## config.mk

```make
export PLATFORM = asap7
export DESIGN_NAME = ma_result_collector
export DESIGN_NICKNAME = d
export VERILOG_FILES = /design/src/rtl/ma_result_collector.sv
export SDC_FILE = /design/constraint.sdc
export NUM_CORES = 1
export LEC_CHECK = 0
export BUFFER_PORTS_ARGS = -buffer_cell BUFx2_ASAP7_75t_R
export CAP_MARGIN = 20
export CELL_PAD_IN_SITES_DETAIL_PLACEMENT = 1
export CELL_PAD_IN_SITES_GLOBAL_PLACEMENT = 1
export CORE_ASPECT_RATIO = 1.1
export CORE_UTILIZATION = 45
export CORNER = TC
export DETAILED_ROUTE_END_ITERATION = 8
export GPL_TIMING_DRIVEN = 0
export PLACE_DENSITY = 0.79
export SLEW_MARGIN = 20
export SYNTH_ARGS = -nofsm -noshare
export SYNTH_HDL_FRONTEND = slang
export SYNTH_SLANG_ARGS = --single-unit
export TNS_END_PERCENT = 50
```

## constraint.sdc

```tcl
# times in ps, capacitances in fF
create_clock -name clk -period 350 [get_ports clk]
set_input_delay 17.5 -clock clk [delete_from_list [all_inputs] [get_ports clk]]
set_output_delay 17.5 -clock clk [all_outputs]
set_load 2 [all_outputs]
```

## src/rtl/ma_result_collector.sv

```systemverilog
`default_nettype none
// ============================================================================
// Module      : ma_result_collector
// Description : Collects moving-average filter results. Optionally decimates
//               the result strobes, buffers kept samples in a first-word-
//               fall-through FIFO, presents them on a valid/ready stream and
//               tracks dropped samples and the number of stored samples.
// Revision    : 1.0 - initial release
// ============================================================================
module ma_result_collector #(
    parameter int DATA_WIDTH = 16,
    parameter int FIFO_DEPTH = 8,
    parameter int ADDR_WIDTH = 3
) (
    input  logic                  clk,
    input  logic                  rst_n,
    input  logic                  clear,
    input  logic                  in_pulse,
    input  logic [DATA_WIDTH-1:0] in_data,
    input  logic [3:0]            decim,
    output logic                  m_valid,
    output logic [DATA_WIDTH-1:0] m_data,
    input  logic                  m_ready,
    output logic [ADDR_WIDTH:0]   fifo_level,
    output logic                  overflow,
    output logic [15:0]           sample_count
);

    localparam logic [ADDR_WIDTH:0]   c_level_full = FIFO_DEPTH[ADDR_WIDTH:0];
    localparam logic [ADDR_WIDTH:0]   c_level_one  = {{ADDR_WIDTH{1'b0}}, 1'b1};
    localparam logic [ADDR_WIDTH-1:0] c_ptr_one    = {{(ADDR_WIDTH-1){1'b0}}, 1'b1};

    logic [DATA_WIDTH-1:0] r_mem [FIFO_DEPTH];
    logic [ADDR_WIDTH-1:0] r_wr_ptr;
    logic [ADDR_WIDTH-1:0] r_rd_ptr;
    logic [ADDR_WIDTH:0]   r_level;
    logic                  r_overflow;
    logic [15:0]           r_count;
    logic [3:0]            r_dcnt;

    logic w_select;
    logic w_full;
    logic w_pop;
    logic w_push;
    logic w_drop;

    // Decimation, FIFO handshake and drop decisions for the current cycle.
    always_comb begin
        w_select = in_pulse && (r_dcnt >= decim);
        w_full   = (r_level == c_level_full);
        w_pop    = (r_level != '0) && m_ready;
        // A full FIFO still accepts a sample when the head leaves in the same cycle.
        w_push   = w_select && (!w_full || w_pop);
        w_drop   = w_select && w_full && !w_pop;
    end

    assign m_valid      = (r_level != '0);
    assign m_data       = r_mem[r_rd_ptr];
    assign fifo_level   = r_level;
    assign overflow     = r_overflow;
    assign sample_count = r_count;

    // Control state: pointers, occupancy, statistics and decimation counter.
    always_ff @(posedge clk or negedge rst_n) begin
        if (!rst_n) begin
            r_wr_ptr   <= '0;
            r_rd_ptr   <= '0;
            r_level    <= '0;
            r_overflow <= 1'b0;
            r_count    <= '0;
            r_dcnt     <= '0;
        end else if (clear) begin
            // Flush wins over any strobe or pop arriving in the same cycle.
            r_wr_ptr   <= '0;
            r_rd_ptr   <= '0;
            r_level    <= '0;
            r_overflow <= 1'b0;
            r_count    <= '0;
            r_dcnt     <= '0;
        end else begin
            if (in_pulse) begin
                r_dcnt <= w_select ? 4'd0 : r_dcnt + 4'd1;
            end
            if (w_push) begin
                r_wr_ptr <= r_wr_ptr + c_ptr_one;
                if (r_count != 16'hFFFF) begin
                    r_count <= r_count + 16'd1;
                end
            end
            if (w_pop) begin
                r_rd_ptr <= r_rd_ptr + c_ptr_one;
            end
            if (w_push && !w_pop) begin
                r_level <= r_level + c_level_one;
            end else if (w_pop && !w_push) begin
                r_level <= r_level - c_level_one;
            end
            if (w_drop) begin
                r_overflow <= 1'b1;
            end
        end
    end

    // Sample storage; cleared on reset so the head word reads zero afterwards.
    always_ff @(posedge clk or negedge rst_n) begin
        if (!rst_n) begin
            for (int i = 0; i < FIFO_DEPTH; i++) begin
                r_mem[i] <= '0;
            end
        end else if (!clear && w_push) begin
            r_mem[r_wr_ptr] <= in_data;
        end
    end

endmodule
`default_nettype wire

```

## asap7_excerpts/config.mk

```make
# Excerpt of asap7/config.mk
# A value set with ?= is a default, which the design's own settings replace.
export DONT_USE_CELLS          = *x1p*_ASAP7* *xp*_ASAP7*
export DONT_USE_CELLS          += SDF* ICG*
export IO_PLACER_H             ?= M4
export IO_PLACER_V             ?= M5
export PLACE_DENSITY ?= 0.60
export MIN_ROUTING_LAYER       ?= M2
export MIN_CLK_ROUTING_LAYER   ?= M4
export MAX_ROUTING_LAYER       ?= M7
```

## asap7_excerpts/tech.lef

```lef
# Excerpt of asap7/lef/asap7_tech_1x_201209.lef
LAYER M1
  TYPE ROUTING ;
  DIRECTION VERTICAL ;
  PITCH 0.036 ;
  WIDTH 0.018 ;
END M1
LAYER M2
  TYPE ROUTING ;
  DIRECTION HORIZONTAL ;
  WIDTH 0.018 ;
  PITCH 0.045 0.036 ;
END M2
LAYER M3
  TYPE ROUTING ;
  DIRECTION VERTICAL ;
  PITCH 0.036 ;
  WIDTH 0.018 ;
END M3
LAYER M4
  TYPE ROUTING ;
  DIRECTION HORIZONTAL ;
  PITCH 0.048 ;
  WIDTH 0.024 ;
END M4
LAYER M5
  TYPE ROUTING ;
  DIRECTION VERTICAL ;
  PITCH 0.048 ;
  WIDTH 0.024 ;
END M5
LAYER M6
  TYPE ROUTING ;
  DIRECTION HORIZONTAL ;
  PITCH 0.064 ;
  WIDTH 0.032 ;
END M6
LAYER M7
  TYPE ROUTING ;
  DIRECTION VERTICAL ;
  PITCH 0.064 ;
  WIDTH 0.032 ;
  TYPE ROUTING ;
  DIRECTION VERTICAL ;
END M7
# Excerpt of asap7/lef/asap7sc7p5t_28_R_1x_220121a.lef
SITE asap7sc7p5t
  CLASS CORE ;
  SIZE 0.054 BY 0.270 ;
END asap7sc7p5t
```

## asap7_excerpts/setRC.tcl

```tcl
# Excerpt of asap7/setRC.tcl
# kohm/um and fF/um, for estimates until the routed wires are extracted.
set_layer_rc -layer M2 -resistance 4.62311E-02 -capacitance 1.84542E-01
set_layer_rc -layer M3 -resistance 3.63251E-02 -capacitance 1.53955E-01
set_layer_rc -layer M4 -resistance 2.03083E-02 -capacitance 1.89434E-01
set_layer_rc -layer M5 -resistance 1.93005E-02 -capacitance 1.71593E-01
set_layer_rc -layer M6 -resistance 1.18619E-02 -capacitance 1.76146E-01
set_layer_rc -layer M7 -resistance 1.25311E-02 -capacitance 1.47030E-01
set_wire_rc -signal -resistance 3.23151E-02 -capacitance 1.73323E-01
set_wire_rc -clock -resistance 5.13971E-02 -capacitance 1.44549E-01
```

## asap7_excerpts/cells.lib

```liberty
/* Excerpt of the cell library that the flow read, with its values unchanged. It holds, for a
   selection of cell families, the type with the most instances after synthesis of run 1. Some cells
   of the worst setup path after layout of run 1 are included. Delay tables are given for some arcs
   of that path, cut to the rows and columns near its slews and loads. Where several tables fit an
   arc's edges, the slowest sets its delay; tables that set no delay on this path are left out. All
   files have the units and conditions of the first. Other cells, attributes and tables are omitted.
   */
/* asap7/lib/NLDM/asap7sc7p5t_AO_RVT_TT_nldm_211120.lib.gz */
library (asap7sc7p5t_AO_RVT_TT_nldm_211120) {
  delay_model : table_lookup;
  capacitive_load_unit (1,ff);
  leakage_power_unit : "1pW";
  time_unit : "1ps";
  voltage_unit : "1V";
  nom_temperature : 25;
  nom_voltage : 0.7;
  operating_conditions (PVT_0P7V_25C) {
    process : 1;
    temperature : 25;
    voltage : 0.7;
  }
  cell (AO21x1_ASAP7_75t_R) {
    area : 0.08748;
    leakage_power () {
      value : 121.333;
    }
    pin (Y) {
      direction : output;
      function : "(A1 * A2) + (B)";
    }
    pin (A1) {
      direction : input;
      capacitance : 0.556025;
    }
    pin (A2) {
      direction : input;
      capacitance : 0.57002;
    }
    pin (B) {
      direction : input;
      capacitance : 0.570737;
    }
  }
}
/* asap7/lib/NLDM/asap7sc7p5t_INVBUF_RVT_TT_nldm_220122.lib.gz */
library (asap7sc7p5t_INVBUF_RVT_TT_nldm_211120) {
  lu_table_template (delay_template_7x7_x1) {
    variable_1 : input_net_transition;
    variable_2 : total_output_net_capacitance;
  }
  cell (BUFx2_ASAP7_75t_R) {
    area : 0.0729;
    pin (Y) {
      direction : output;
      function : "A";
      timing () {
        related_pin : "A";
        timing_sense : positive_unate;
        timing_type : combinational;
        cell_fall (delay_template_7x7_x1) {
          index_1 ("10, 20");
          index_2 ("1.44, 2.88");
          values ( \
            "20.1543, 23.2247", \
            "23.8343, 26.8191" \
          );
        }
      }
    }
    pin (A) {
      direction : input;
      capacitance : 0.534279;
    }
  }
  cell (INVx1_ASAP7_75t_R) {
    area : 0.04374;
    leakage_power () {
      value : 51.1588;
    }
    pin (Y) {
      direction : output;
      function : "!A";
    }
    pin (A) {
      direction : input;
      capacitance : 0.619928;
    }
  }
}
/* asap7/lib/NLDM/asap7sc7p5t_OA_RVT_TT_nldm_211120.lib.gz */
library (asap7sc7p5t_OA_RVT_TT_nldm_211120) {
  lu_table_template (delay_template_7x7_x1) {
    variable_1 : input_net_transition;
    variable_2 : total_output_net_capacitance;
  }
  cell (OA211x2_ASAP7_75t_R) {
    area : 0.11664;
    pin (Y) {
      direction : output;
      function : "(A1 * B * C) + (A2 * B * C)";
      timing () {
        related_pin : "C";
        timing_sense : positive_unate;
        timing_type : combinational;
        when : "(A1 * A2 * B)";
        cell_fall (delay_template_7x7_x1) {
          index_1 ("5, 10, 20");
          index_2 ("1.44, 2.88, 5.76");
          values ( \
            "37.0058, 41.0607, 47.5157", \
            "38.6479, 42.7264, 49.1665", \
            "42.104, 46.1781, 52.5883" \
          );
        }
      }
    }
    pin (A1) {
      direction : input;
      capacitance : 0.488092;
    }
    pin (A2) {
      direction : input;
      capacitance : 0.516908;
    }
    pin (B) {
      direction : input;
      capacitance : 0.393812;
    }
    pin (C) {
      direction : input;
      capacitance : 0.404454;
    }
  }
  cell (OA21x2_ASAP7_75t_R) {
    area : 0.10206;
    pin (Y) {
      direction : output;
      function : "(A1 * B) + (A2 * B)";
      timing () {
        related_pin : "B";
        timing_sense : positive_unate;
        timing_type : combinational;
        when : "(A1 * !A2)";
        cell_fall (delay_template_7x7_x1) {
          index_1 ("10, 20");
          index_2 ("1.44, 2.88, 5.76");
          values ( \
            "18.7101, 21.695, 26.8477", \
            "22.3075, 25.2924, 30.4652" \
          );
        }
      }
    }
    pin (A1) {
      direction : input;
      capacitance : 0.554684;
    }
    pin (A2) {
      direction : input;
      capacitance : 0.584891;
    }
    pin (B) {
      direction : input;
      capacitance : 0.572654;
    }
  }
}
/* asap7/lib/NLDM/asap7sc7p5t_SEQ_RVT_TT_nldm_220123.lib */
library (asap7sc7p5t_SEQ_RVT_TT_nldm_220123) {
  lu_table_template (delay_template_7x7) {
    variable_1 : input_net_transition;
    variable_2 : total_output_net_capacitance;
  }
  cell (DFFASRHQNx1_ASAP7_75t_R) {
    area : 0.37908;
    leakage_power () {
      value : 288.555;
    }
    pin (QN) {
      direction : output;
      function : "IQN";
      timing () {
        related_pin : "CLK";
        timing_sense : non_unate;
        timing_type : rising_edge;
        cell_rise (delay_template_7x7) {
          index_1 ("10, 20, 40");
          index_2 ("1.44, 2.88");
          values ( \
            "58.1956, 66.7304", \
            "61.5683, 70.0939", \
            "67.1315, 75.668" \
          );
        }
      }
    }
    pin (CLK) {
      direction : input;
      capacitance : 0.462899;
    }
    pin (D) {
      direction : input;
      capacitance : 0.561679;
    }
    pin (RESETN) {
      direction : input;
      capacitance : 0.73979;
    }
    pin (SETN) {
      direction : input;
      capacitance : 1.07945;
    }
    ff (IQN,IQNN) {
      clear : "!SETN";
      clocked_on : "CLK";
      next_state : "!D";
      preset : "!RESETN";
    }
  }
}
/* asap7/lib/NLDM/asap7sc7p5t_SIMPLE_RVT_TT_nldm_211120.lib.gz */
library (asap7sc7p5t_SIMPLE_RVT_TT_nldm_211120) {
  lu_table_template (delay_template_7x7_x1) {
    variable_1 : input_net_transition;
    variable_2 : total_output_net_capacitance;
  }
  cell (NAND2x1_ASAP7_75t_R) {
    area : 0.08748;
    pin (Y) {
      direction : output;
      function : "(!A) + (!B)";
      timing () {
        related_pin : "B";
        timing_sense : negative_unate;
        timing_type : combinational;
        cell_fall (delay_template_7x7_x1) {
          index_1 ("10, 20, 40");
          index_2 ("0.72, 1.44, 2.88");
          values ( \
            "8.14373, 10.2745, 14.4145", \
            "10.2158, 13.1088, 17.7457", \
            "12.9037, 16.8992, 23.1671" \
          );
        }
      }
    }
    pin (A) {
      direction : input;
      capacitance : 0.990183;
    }
    pin (B) {
      direction : input;
      capacitance : 0.990331;
    }
  }
  cell (NOR2x1_ASAP7_75t_R) {
    area : 0.08748;
    leakage_power () {
      value : 82.0628;
    }
    pin (Y) {
      direction : output;
      function : "(!A * !B)";
    }
    pin (A) {
      direction : input;
      capacitance : 1.00136;
    }
    pin (B) {
      direction : input;
      capacitance : 1.01718;
    }
  }
  cell (OR3x1_ASAP7_75t_R) {
    area : 0.08748;
    pin (Y) {
      direction : output;
      function : "(A) + (B) + (C)";
      timing () {
        related_pin : "C";
        timing_sense : positive_unate;
        timing_type : combinational;
        cell_fall (delay_template_7x7_x1) {
          index_1 ("10, 20");
          index_2 ("0.72, 1.44");
          values ( \
            "29.074, 32.6708", \
            "31.1625, 34.7543" \
          );
        }
      }
    }
    pin (A) {
      direction : input;
      capacitance : 0.591509;
    }
    pin (B) {
      direction : input;
      capacitance : 0.553062;
    }
    pin (C) {
      direction : input;
      capacitance : 0.553348;
    }
  }
}
```

# --- After elaboration in Yosys (flattened, before gate mapping) ---
# Index checks and enable logic that the tools add are counted.
word_totals:
  reg_bits: 159
  latch_bits: 0
  ramBits: 0
  rom_bits: 0
  input_bits: 25
  out_inout_bits: 38
  word_cells: 71
  mem_count: 0
classes:
  addsub: 6
  n_mul: 0
  div: 0
  magnitude_cmp: 4
  n_eq_ne: 2
  n_shift: 0
  n_mux: 21
  n_bitwise: 2
  reduce_logical: 22
op_table:
  columns: ["cell", "n"]
  rows:
  - ["128-bit bitwise mux", 1]
  - ["16-bit 2-to-1 mux", 6]
  - ["16-bit binary-select mux with 3-bit select", 1]
  - ["16-bit demux with 3-bit select", 1]
  - ["4-bit 2-to-1 mux", 6]
  - ["16-bit by 1-bit adder with 16-bit output (second input constant)", 1]
  - ["16-bit != test (second input constant)", 1]
  - ["3-bit 2-to-1 mux", 4]
  - ["2-bit nonzero test", 5]
  - ["1-bit logical AND", 9]
  - ["4-bit by 1-bit adder with 4-bit output (second input constant)", 2]
  - ["4-bit >= comparator (second input constant)", 2]
  - ["3-bit NOT with 4-bit output", 2]
  - ["3-bit by 1-bit adder with 3-bit output (second input constant)", 2]
  - ["4-bit == test (second input constant)", 1]
  - ["4-bit >= comparator", 1]
  - ["1-bit logical NOT", 4]
  - ["4-bit by 1-bit < comparator with 1-bit output (second input constant)", 1]
  - ["4-bit nonzero test", 1]
  - ["4-bit by 1-bit subtractor with 4-bit output (second input constant)", 1]
  - ["3-bit nonzero test", 1]
  - ["1-bit 2-to-1 mux", 2]
  - ["2-bit AND reduction", 1]
  - ["1-bit logical OR", 1]

# --- Depth between registers and ports, before layout ---
# Gate-level depths: netlist of run 1.
depth:
  word_depth: 9
  mapped_depth: 12
  mapped_depth_nobuf: 8

# --- Worst setup path after synthesis of run 1 ---
# OpenSTA, ideal clock, no wires.
synth_timing:
  kind: "register to register"
  from: "register r_level[0] (netlist: fifo_level[0])"
  to: "register r_level[1] (netlist: fifo_level[1])"
  setup_ps: 20.1
  arrival_ps: 371.2
  required_ps: 329.9
  slack_ps: -41.3
  path_stages_with_launch: 12
  n_path_buf: 4
  cell_sequence: "DFFASRHQNx1 BUFx2 NAND3x1 OA211x2 BUFx2 BUFx3 AND3x1 BUFx2 FAx1 AND3x1 AO21x1 OA211x2"
synth_between:
  elab_chain_len: 7
synth_lines:
  columns: ["element", "line", "rtl"]
  rows:
  - ["start: declaration", "36", "logic [ADDR_WIDTH:0] r_level;"]
  - ["start signal: assignment", "94", "r_level <= r_level + c_level_one;"]
  - ["start signal: assignment", "96", "r_level <= r_level - c_level_one;"]
  - ["parallel branches: the longest is 7 deep, another holds 4-bit by 1-bit subtractor with 4-bit output", null, null]
# Parallel ways; which one is timed is not known. The select of a mux whose other input is x is not followed.
# A chain may end at the register's enable or synchronous reset.

# --- Worst setup path in the final report of run 1 ---
layout_timing:
  from: "register r_rd_ptr[0]"
  to: "output m_data[13]"
layout_between:
  elab_chain_len: 4
layout_lines:
  columns: ["element", "line", "rtl"]
  rows:
  - ["start: declaration", "35", "logic [ADDR_WIDTH-1:0] r_rd_ptr;"]
  - ["start signal: assignment", "91", "r_rd_ptr <= r_rd_ptr + c_ptr_one;"]
  - ["3-bit NOT with 4-bit output (not written as such)", "58", "assign m_data = r_mem[r_rd_ptr];"]
  - ["16-bit binary-select mux with 3-bit select", "58", null]
  - ["16-bit 2-to-1 mux (not written as such) (2 in a row)", "58", null]
  - ["end: declaration", "22", "output logic [DATA_WIDTH-1:0] m_data,"]
# No other way between the ends. The select of a mux whose other input is x is not followed.

# --- The excerpt's cells in the synthesized netlist of run 1 ---
synth_cell_usage:
  columns: ["cell", "n", "total_area_um2"]
  rows:
  - ["DFFASRHQNx1", 159, 60.274]
  - ["AO21x1", 126, 11.022]
  - ["NOR2x1", 107, 9.360]
  - ["INVx1", 87, 3.805]
  - ["NAND2x1", 84, 7.348]
  - ["BUFx2", 64, 4.666]
  - ["OA211x2", 56, 6.532]
  - ["OR3x1", 29, 2.537]
  - ["OA21x2", 24, 2.449]
  - ["other types (29)", 180, 19.843]
  - ["all cells", 916, 127.837]

# --- Slew, load and delay along the final worst setup path of run 1 ---
# Extracted parasitics: loads include the wires, and delays are computed at the effective capacitance, not at the whole load.
layout_launch:
  kind: "register to output"
  launch_clock_arrival_ps: 86.7
layout_arcs:
  columns: ["cell", "arc", "edges", "wire_delay_in_ps", "input_slew_ps", "fanout", "load_fF", "cell_delay_ps"]
  rows:
  - ["DFFASRHQNx1", "CLK->QN", "rise->rise", 0.0, 17.9, 2, 1.93, 63.7]
  - ["BUFx6f", "A->Y", "rise->rise", 0.1, 31.1, 9, 10.17, 27.2]
  - ["BUFx6f", "A->Y", "rise->rise", 2.3, 22.2, 10, 12.43, 25.8]
  - ["NAND2x1", "B->Y", "rise->fall", 3.6, 26.7, 1, 0.51, 10.1]
  - ["OA211x2", "C->Y", "fall->fall", 0.0, 11.2, 1, 0.60, 36.7]
  - ["OR3x1", "C->Y", "fall->fall", 0.0, 12.6, 1, 1.27, 32.3]
  - ["OA21x2", "B->Y", "fall->fall", 0.2, 16.3, 1, 1.46, 20.9]
  - ["BUFx2", "A->Y", "fall->fall", 0.3, 11.7, 1, 2.49, 22.8]
layout_path_end:
  arrival_ps: 333.3
  required_ps: 332.5
  slack_ps: -0.8

==> results of run 1 <==
-- timing repair --
item,4_1_cts,5_1_grt
endpoints found under the setup margin,24,32
setup buffers,14,13
endpoints found under the hold margin,244,8
pin swaps,6,5
resized for setup,28,19
hold buffers,46,1
-- metrics by stage --
stage,std cells,power (mW),hold slack (ps)
4_1_cts,1341,1.63,0.170
3_5_place_dp,1251,1.12,28.1
6_report,1356,1.66,3.46
3_3_place_gp,1249,1.11,56.4
2_1_floorplan,1074,0.987,-3.66
5_1_grt,1356,1.70,0.260
-- final timing paths --
kind,from,slack [ps],depth (start not counted),to
min,in_data[12],3,4,r_mem[60]
max,r_rd_ptr[0],-0.8,7,m_data[13]
max reg2reg,sample_count[1],9,6,sample_count[5]
max in group asynchronous,rst_n,261,7,sample_count[4]
min reg2reg,r_mem[3],56,1,r_mem[3]
min in group asynchronous,rst_n,13,6,r_mem[89]
-- report_power, final --
part	internal [mW]	total [mW]	switching (mW)
registers	0.500	0.534	0.0340
logic	0.346	0.645	0.298
clock network	0.269	0.477	0.208
total	1.12	1.66	0.541
-- logic make-up after synthesis --
kind of cell               Yosys count  share of synthesized area
other                                1                   0.000342
buffers and inverters              165                     0.0768
AOI/OAI and AO/OA                  278                      0.225
and+or+nand+nor                    305                      0.216
xor gates and xnor gates             7                    0.00878
DFF                                159                      0.471
adders and majority gates            1                    0.00160
-- cells in the mapped netlist --
cell type | n | area, µm²
OR5x1 | 2 | 0.233
OA22x2 | 1 | 0.146
AND4x2 | 1 | 0.117
OR4x2 | 3 | 0.350
BUFx3 | 12 | 1.05
BUFx6f | 2 | 0.292
FAx1 | 1 | 0.204
OA21x2 | 24 | 2.45
OAI21x1 | 55 | 6.42
DFFASRHQNx1 | 159 | 60.3
AOI21x1 | 6 | 0.700
OA211x2 | 56 | 6.53
XNOR2x2 | 7 | 1.12
NAND2x1 | 84 | 7.35
OR3x2 | 1 | 0.102
INVx1 | 87 | 3.81
OR3x1 | 29 | 2.54
AND4x1 | 11 | 1.12
AND5x1 | 1 | 0.117
OR2x4 | 2 | 0.233
AO21x1 | 126 | 11.0
OR2x2 | 20 | 1.75
AO32x1 | 2 | 0.233
AND3x1 | 23 | 2.01
AO211x2 | 1 | 0.233
OR5x2 | 1 | 0.131
AOI211x1 | 2 | 0.350
AO222x2 | 1 | 0.175
NAND3x1 | 3 | 0.481
TIEHIx1 | 1 | 0.0437
AO221x1 | 1 | 0.146
NOR3x1 | 1 | 0.160
AND2x2 | 9 | 0.787
AO22x1 | 1 | 0.131
OAI22x1 | 2 | 0.292
BUFx2 | 64 | 4.67
NOR2x1 | 107 | 9.36
OR4x1 | 7 | 0.714
-- metal layers --
layer / global-route usage / up-vias / part of all wire
M7: 0 / - / 0
M6: 0 / 0 / 0
M5: 0.0157 / 0 / 0.011
M4: 0.0259 / 43 / 0.085
M3: 0.238 / 499 / 0.55
M2: 0.238 / 5485 / 0.35
M1: - / 3489 / -
-- final cells by class --
class,instances,area (µm²),area share
Clock inverter,7,0.598,0.00384
Tie cell,159,6.95,0.0447
Inverter,87,3.82,0.0246
Sequential cell,159,60.3,0.387
Buffer,76,6.94,0.0446
Tap cell,130,3.79,0.0244
Timing Repair Buffer,123,10.8,0.0693
Clock buffer,24,4.48,0.0288
Multi-Input combinational cell,591,58.0,0.373
-- state kept, by name, summed over array words and instances, names as in the netlist --
signal        count
overflow          1
sample_count     16
r_mem           128
r_dcnt            4
r_wr_ptr          3
fifo_level        4
r_rd_ptr          3
-- worst min-delay path, cell delays in order --
cell and delay (ps):
BUFx2 15, BUFx2 17, BUFx2 27, AO21x1 26
==> run_results.csv, run 1 <==
group,metric,value,unit
status,status,"finished with violations",
status,violations,"setup timing",
timing,fin_ws,-0.788,ps
timing,period_share,1.00,
clocking,h-tree-depth,4,
finish,fillCellCount,2005,
drt,vias,9516,
hold_path,hp-class,"input pin to flop",
clocking,cts_buffers,17,
clocking,cts_root_buffer,"BUFx4",
timing,skew,7.67,ps
setup_path,start_kind,"flop",
timing,timing.fmax,2850,MHz
timing,finalSetupViolations,2,
setup_path,critPathTopFamily,"buffers and inverters",
global_routing,grt_pass1_wl,4.80,mm
setup_path,path_max_fanout,10,
floorplanning,start_util,0.454,
finish,final_cell_mix,"DFFASRHQNx1 (159), TIEHIx1 (159), BUFx2 (131), AO21x1 (126), NOR2x1 (107)",
clocking,cts_tree,"done",
drt,m2_length,1.10,mm
timing,period_needed,351,ps
clocking,clk_latency,87,ps
floorplanning,fp.dieH,19.7,µm
timing,hold_viol,0,
setup_path,crit_buf_inv,3,
floorplanning,io_pins,63,
drt,routed_wl,3.10,mm
power_and_ir_drop,leakage,132,nW
place,post-place-ws,-33.4,ps
setup_path,critPathMaxStageDelay,64,ps
finish,finalInstanceArea,156,µm²
setup_path,path_cells,"BUFx6f, BUFx6f, NAND2x1, OA211x2, OR3x1, OA21x2, BUFx2",
timing,grt_setup_unrepaired,"true",
setup_path,cp.required,333,ps
power_and_ir_drop,ir_drop,0.00469,V
drt,drt_iter0_drc,227,
timing,worst_pin_slew,105,ps
global_routing,grt_overflow_total,0,
clocking,cts.sinks,159,
setup_path,critPathKind,"flop to primary output",
drt,drcViolationCount,0,
setup_path,critPathArrivalTime,333,ps
global_routing,grt_max_degree,56,
place,port_buffers,45,
clocking,clockBufferDepth,2,
logic_synthesis,synth_area,128,µm²
floorplanning,die_width,18.1,µm
floorplanning,dieArea,356,µm²
logic_synthesis,synth.distinct_cells,38,
setup_path,critPathCaptureType,"primary output",
drt,ant_nets,0,
logic_synthesis,synth_seq_cells,159,
timing,tns,-1.49,ps
finish,drive_above_1_share,0.294,
finish,nets,1240,
drt,routed-wl-m3,1.70,mm
drt,wl_per_cell,2.29,µm
clocking,clk_pin_slew,18,ps
setup_path,cpMostUsedCell,"BUFx6f",
logic_synthesis,yosysWarnings,1,
global_routing,grt_use_total,0.107,
drt,viasPerCell,7.02,
place,dpl_cell_area,143,µm²
power_and_ir_drop,powerDensity,10600,nW/µm²
timing,slew_headroom,0.673,
floorplanning,rows,65,
flow_run,drv_cap,0,
timing,drv_slew,0,
finish,syn2layout_area_growth,21.7,%
place,hpwlAfterDp,2.18,mm
floorplanning,core,281,µm²
finish,diodes,0,
logic_synthesis,synthCells,916,
drt,first_pass_iters,4,
setup_path,crit_path_top_delay_cell,"DFFASRHQNx1",
place,place_congestion,0.567,
logic_synthesis,syn_area_per_cell,0.140,µm²
finish,utilization,0.553,
global_routing,grt_pass1_vias,9047,
logic_synthesis,ys_seq_area_frac,0.471,
drt,m4_length,265,µm
Power figures use the tool's default switching activity.
==> run 2, diff against run 1 <==
--- a/config.mk
+++ b/config.mk
@@ -15,6 +15,7 @@
 export DETAILED_ROUTE_END_ITERATION = 8
 export GPL_TIMING_DRIVEN = 0
 export PLACE_DENSITY = 0.79
+export SKIP_LAST_GASP = 1
 export SLEW_MARGIN = 20
 export SYNTH_ARGS = -nofsm -noshare
 export SYNTH_HDL_FRONTEND = slang
==> run 2 against run 1 <==
Compared with the run above: the run now ends clean; critical path depth did not move; power is 0.91% lower; setup slack better by 1.2 ps; combinational power shrank 2%; hold slack got worse by 0.51 ps; maximum frequency grew 0.35%; global-route usage unchanged; critical path type unchanged.
==> run_results.csv, run 2 (synthesis results as in run 1) <==
group,metric,value,unit
status,status,"completed",
setup_path,path_max_fanout,10,
global_routing,grt_overflow_total,0,
clocking,cts.sinks,159,
global_routing,grt_pass1_vias,9047,
hold_path,hold_depth,4,
power_and_ir_drop,leakage,130,nW
floorplanning,io_pins,63,
setup_path,critPathCaptureType,"primary output",
global_routing,grt_max_degree,56,
finish,final_cell_mix,"DFFASRHQNx1 (159), TIEHIx1 (159), BUFx2 (136), AO21x1 (126), NOR2x1 (107)",
timing,period_share,0.999,
floorplanning,rows,65,
place,hpwlAfterDp,2.18,mm
clocking,h-tree-depth,4,
timing,hold_viol,0,
finish,drive_above_1_share,0.294,
global_routing,use_m2,0.238,
global_routing,grt_pass1_wl,4.80,mm
finish,fillCellCount,2005,
global_routing,grt_use_total,0.107,
timing,slew_headroom,0.670,
drt,drt_iter0_drc,189,
timing,timing.fmax,2860,MHz
drt,routed_wl,3.10,mm
place,post-place-ws,-33.4,ps
setup_path,cp.required,333,ps
setup_path,critPathArrivalTime,332,ps
drt,first_pass_iters,4,
timing,skew,7.09,ps
place,place_congestion,0.567,
timing,tns,0,ps
timing,grt_setup_unrepaired,"true",
power_and_ir_drop,ir_drop,0.00447,V
setup_path,r2r_setup_slack,5,ps
clocking,cts_root_buffer,"BUFx4",
clocking,clk_pin_slew,17,ps
drt,vias,9485,
drt,ant_nets,0,
place,port_buffers,45,
clocking,clockBufferDepth,2,
floorplanning,core,281,µm²
timing,finalSetupViolations,0,
finish,finalInstanceArea,155,µm²
timing,holdWs,2.95,ps
flow_run,drv_cap,0,
timing,fin_ws,0.435,ps
finish,regMostFlops,"r_mem",
floorplanning,dieArea,356,µm²
drt,viasPerCell,6.99,
finish,nets,1240,
power_and_ir_drop,power.total,1.64,mW
floorplanning,die_width,18.1,µm
finish,syn2layout_area_growth,21.3,%
drt,drcViolationCount,0,
timing,drv_slew,0,
setup_path,start_kind,"flop",
global_routing,grtUsagem4,0.0259,
place,dpl_cell_area,143,µm²
setup_path,reg2reg_depth,10,
finish,largest_reg_flops,128,
setup_path,critPathKind,"flop to primary output",
global_routing,grt_util_m3,0.238,
power_and_ir_drop,powerDensity,10600,nW/µm²
clocking,clk_latency,87,ps
clocking,cts_buffers,17,
finish,diodes,0,
hold_path,hp-class,"input pin to flop",
drt,wl_per_cell,2.28,µm
clocking,cts_tree,"done",
timing,period_needed,350,ps
global_routing,gr-max-usage-layer,"M2",
floorplanning,start_util,0.454,
timing,worst_pin_slew,106,ps
floorplanning,fp.dieH,19.7,µm
run 2: cell count changes in the layout (fill, tap and decap cells not counted):
cell / previous run / this run
BUFx3: 51 / 50
BUFx12f: 3 / 1
BUFx2: 131 / 136
BUFx6f: 12 / 10
run 2: what timing repair did:
item | CTS | global route
setup endpoints to repair | 24 | 32
pin swaps | 6 | 5
hold buffers | 46 | 1
setup buffers | 14 | 13
gates resized for setup | 28 | 6
hold endpoints to repair | 244 | 8
run 2: path summary, 6_finish.rpt:
check	startpoint	endpoint
worst max-delay path	r_rd_ptr[0]	m_data[13]
min in group asynchronous	rst_n	r_mem[89]
worst min register to register	r_mem[9]	r_mem[9]
max in group asynchronous	rst_n	r_mem[45]
worst max register to register	r_dcnt[2]	r_mem[11]
worst min-delay path	in_data[12]	r_mem[60]
run 2: routing by layer:
| metal | vias to the layer above | wire length [µm] |
|---|---|---|
| M5 | 0 | 34 |
| M6 | 0 | 0 |
| M4 | 38 | 267 |
| M3 | 496 | 1690 |
| M2 | 5462 | 1100 |
| M7 | - | 0 |
| M1 | 3489 | - |
run 2: through the flow:
step	cells	util
2_1_floorplan	1074	-
3_3_place_gp	1249	0.505
3_5_place_dp	1251	0.508
4_1_cts	1341	0.544
5_1_grt	1356	0.551
6_report	1356	0.551
run 2: layout make-up:
type | count | area [µm²] | share of cell area
clock buffers | 24 | 4.48 | 0.0289
multi-input cells | 591 | 58.0 | 0.374
clock inverters | 7 | 0.598 | 0.00386
inverters | 87 | 3.82 | 0.0246
tie cells | 159 | 6.95 | 0.0449
plain buffers | 76 | 6.58 | 0.0424
flip-flops and latches | 159 | 60.3 | 0.389
well taps | 130 | 3.79 | 0.0244
repair buffers | 123 | 10.6 | 0.0684
run 2: where the power goes:
| part | total, mW | internal [mW] | leakage, nW | switching (mW) |
|---|---|---|---|---|
| Clock | 0.477 | 0.269 | 7.26 | 0.209 |
| Combinational | 0.630 | 0.334 | 92.7 | 0.295 |
| Sequential | 0.534 | 0.500 | 30.4 | 0.0339 |
| Total | 1.64 | 1.10 | 130 | 0.538 |
run 2: worst max-delay path, stage by stage, from the launching register on:
cell and delay, ps:
DFFASRHQNx1 63, BUFx6f 27, BUFx6f 25, NAND2x1 10
OA211x2 37, OR3x1 32, OA21x2 21, BUFx2 23
==> run 3, diff against run 2 <==
--- a/config.mk
+++ b/config.mk
@@ -14,7 +14,7 @@
 export CORNER = TC
 export DETAILED_ROUTE_END_ITERATION = 8
 export GPL_TIMING_DRIVEN = 0
-export PLACE_DENSITY = 0.79
+export PLACE_DENSITY = 0.76
 export SKIP_LAST_GASP = 1
 export SLEW_MARGIN = 20
 export SYNTH_ARGS = -nofsm -noshare
==> constraint.sdc (replaced) <==
# times in ps, capacitances in fF
create_clock -name clk -period 420 [get_ports clk]
set_input_delay 21 -clock clk [delete_from_list [all_inputs] [get_ports clk]]
set_output_delay 21 -clock clk [all_outputs]
set_load 2 [all_outputs]
==> run 3 against run 2 <==
Compared with the run above: non-clock buffer count is 25 lower; routed wire length is 0.19% higher; power is 19% lower; core utilization is 1.4 points lower; count of clock-buffer cells in the layout is 5 lower; sequential power is 16% lower; combinational power is 22% lower; clock skew is 0.20 ps lower; largest cell class unchanged; largest power group unchanged.
==> run_results.csv, run 3 (synthesis results as in run 1) <==
group,metric,value,unit
timing,period_needed,404,ps
setup_path,r2r_setup_slack,16,ps
timing,drv_slew,0,
power_and_ir_drop,netSwitchingFraction,0.345,
finish,utilization,0.537,
drt,drt_iter0_drc,161,
power_and_ir_drop,power_frac_seq,0.337,
drt,vias,9366,
finish,final_cell_mix,"DFFASRHQNx1 (159), TIEHIx1 (159), BUFx2 (154), AO21x1 (126), NOR2x1 (107)",
floorplanning,dieArea,356,µm²
setup_path,path_cells,"BUFx2, NAND3x1, OA211x2, BUFx2, BUFx4f, AND3x1, BUFx2, FAx1, AND3x1, AO21x1, OA211x2",
place,place_inst,1251,
clocking,clk_latency,88,ps
place,port_buffers,45,
setup_path,crit_path_top_delay_cell,"DFFASRHQNx1",
setup_path,path_max_fanout,10,
finish,largest_reg_flops,128,
power_and_ir_drop,ir_drop,0.00430,V
clocking,h-tree-depth,4,
finish,nets,1215,
status,status,"completed",
drt,drcViolationCount,0,
flow_run,drv_cap,0,
timing,fin_ws,16.2,ps
setup_path,cp.required,488,ps
setup_path,critPathCaptureType,"flop",
drt,viasPerCell,7.04,
power_and_ir_drop,pwr-share-comb,0.372,
clocking,cts_root_buffer,"BUFx4",
power_and_ir_drop,powerDensity,8740,nW/µm²
drt,wl_per_cell,2.33,µm
place,hpwlAfterDp,2.23,mm
hold_path,hp-class,"input pin to flop",
setup_path,crit_buf_inv,4,
drt,first_pass_iters,3,
timing,timing.fmax,2480,MHz
setup_path,critPathMaxStageDelay,57,ps
floorplanning,io_pins,63,
timing,slew_headroom,0.303,
power_and_ir_drop,power_frac_clock,0.291,
setup_path,cpMostUsedCell,"BUFx2",
drt,routed_wl,3.10,mm
floorplanning,core,281,µm²
global_routing,grt_overflow_total,0,
place,post-place-ws,-0.524,ps
timing,finalSetupViolations,0,
drt,ant_nets,0,
power_and_ir_drop,switchingPower,456,µW
place,dpl_cell_area,143,µm²
clocking,cts_buffers,17,
clocking,clockBufferDepth,2,
setup_path,critPathKind,"flop to flop",
finish,finalNonFillerCells,1331,
finish,finalInstanceArea,151,µm²
global_routing,grt_pass1_wl,4.83,mm
power_and_ir_drop,leakage,122,nW
finish,syn2layout_area_growth,18.3,%
global_routing,grt_max_degree,60,
setup_path,critPathTopFamily,"buffers and inverters",
finish,regMostFlops,"r_mem",
timing,worst_pin_slew,223,ps
clocking,clk_pin_slew,19,ps
clocking,cts.sinks,159,
floorplanning,die_width,18.1,µm
floorplanning,fp.dieH,19.7,µm
floorplanning,start_util,0.454,
timing,skew,6.89,ps
setup_path,critPathArrivalTime,472,ps
timing,holdWs,4.01,ps
global_routing,grt_pass1_vias,9034,
global_routing,grt_use_total,0.109,
finish,diodes,0,
timing,hold_viol,0,
finish,drive_above_1_share,0.276,
place,place_congestion,0.569,
clocking,cts_tree,"done",
setup_path,start_kind,"flop",
power_and_ir_drop,p_int,866,µW
floorplanning,rows,65,
timing,period_share,0.961,
## run 3: path summary, 6_finish.rpt
kind / startpoint / to / depth (start not counted)
max: fifo_level[2] / fifo_level[1] / 11
min: in_data[15] / r_mem[63] / 4
max reg2reg: fifo_level[2] / fifo_level[1] / 11
min reg2reg: r_mem[96] / r_mem[96] / 1
max in group asynchronous: rst_n / r_mem[1] / 5
min in group asynchronous: rst_n / r_mem[88] / 6
## run 3: worst register-to-register path: cells and delay by family, from the launching register on
| family | cells | stage delay [ps] |
|---|---|---|
| compound gates | 3 | 73 |
| flops | 1 | 57 |
| buf+inv | 4 | 119 |
| simple gates | 3 | 86 |
| fa+ha+maj | 1 | 49 |
## run 3: cell type report
type                       instances  area (µm²)
fill                            2003         130
sequential                       159        60.3
multi-input combinational        591        57.7
timing repair buffer              96        7.84
tie                              159        6.95
buffer                            78        6.04
inverter                          87        3.81
tap                              130        3.79
clock buffer                      19        3.75
clock inverter                    12        1.05
## run 3: power by group through the flow
stage | clock (mW) | combinational, mW | sequential, mW
after CTS | 0.387 | 0.491 | 0.447
after detailed placement | 0 | 0.480 | 0.456
after global routing | 0.400 | 0.515 | 0.447
after floorplan | 0 | 0.368 | 0.453
final | 0.384 | 0.492 | 0.446
after global placement | 0 | 0.474 | 0.458
## run 3: stage by stage
stage                     TNS, ps  power, mW
after floorplan                 0      0.821
after global placement          0      0.933
after detailed placement   -0.524      0.936
after CTS                       0       1.32
after global routing      -0.0702       1.36
final                           0       1.32
## run 3: repair_timing
item,4_1_cts,5_1_grt
pin swaps,0,0
hold endpoints to repair,294,2
setup buffers,1,2
hold buffers,45,1
endpoints found under the setup margin,1,2
resized for setup,0,1
## run 3: layer usage
| layer | routed length, µm | vias to the layer above | track usage |
|---|---|---|---|
| M1 | - | 3440 | - |
| M2 | 1170 | 5409 | 0.247 |
| M3 | 1650 | 483 | 0.236 |
| M4 | 247 | 34 | 0.0247 |
| M5 | 38 | 0 | 0.0191 |
| M6 | 0 | 0 | 0 |
| M7 | 0 | - | 0 |
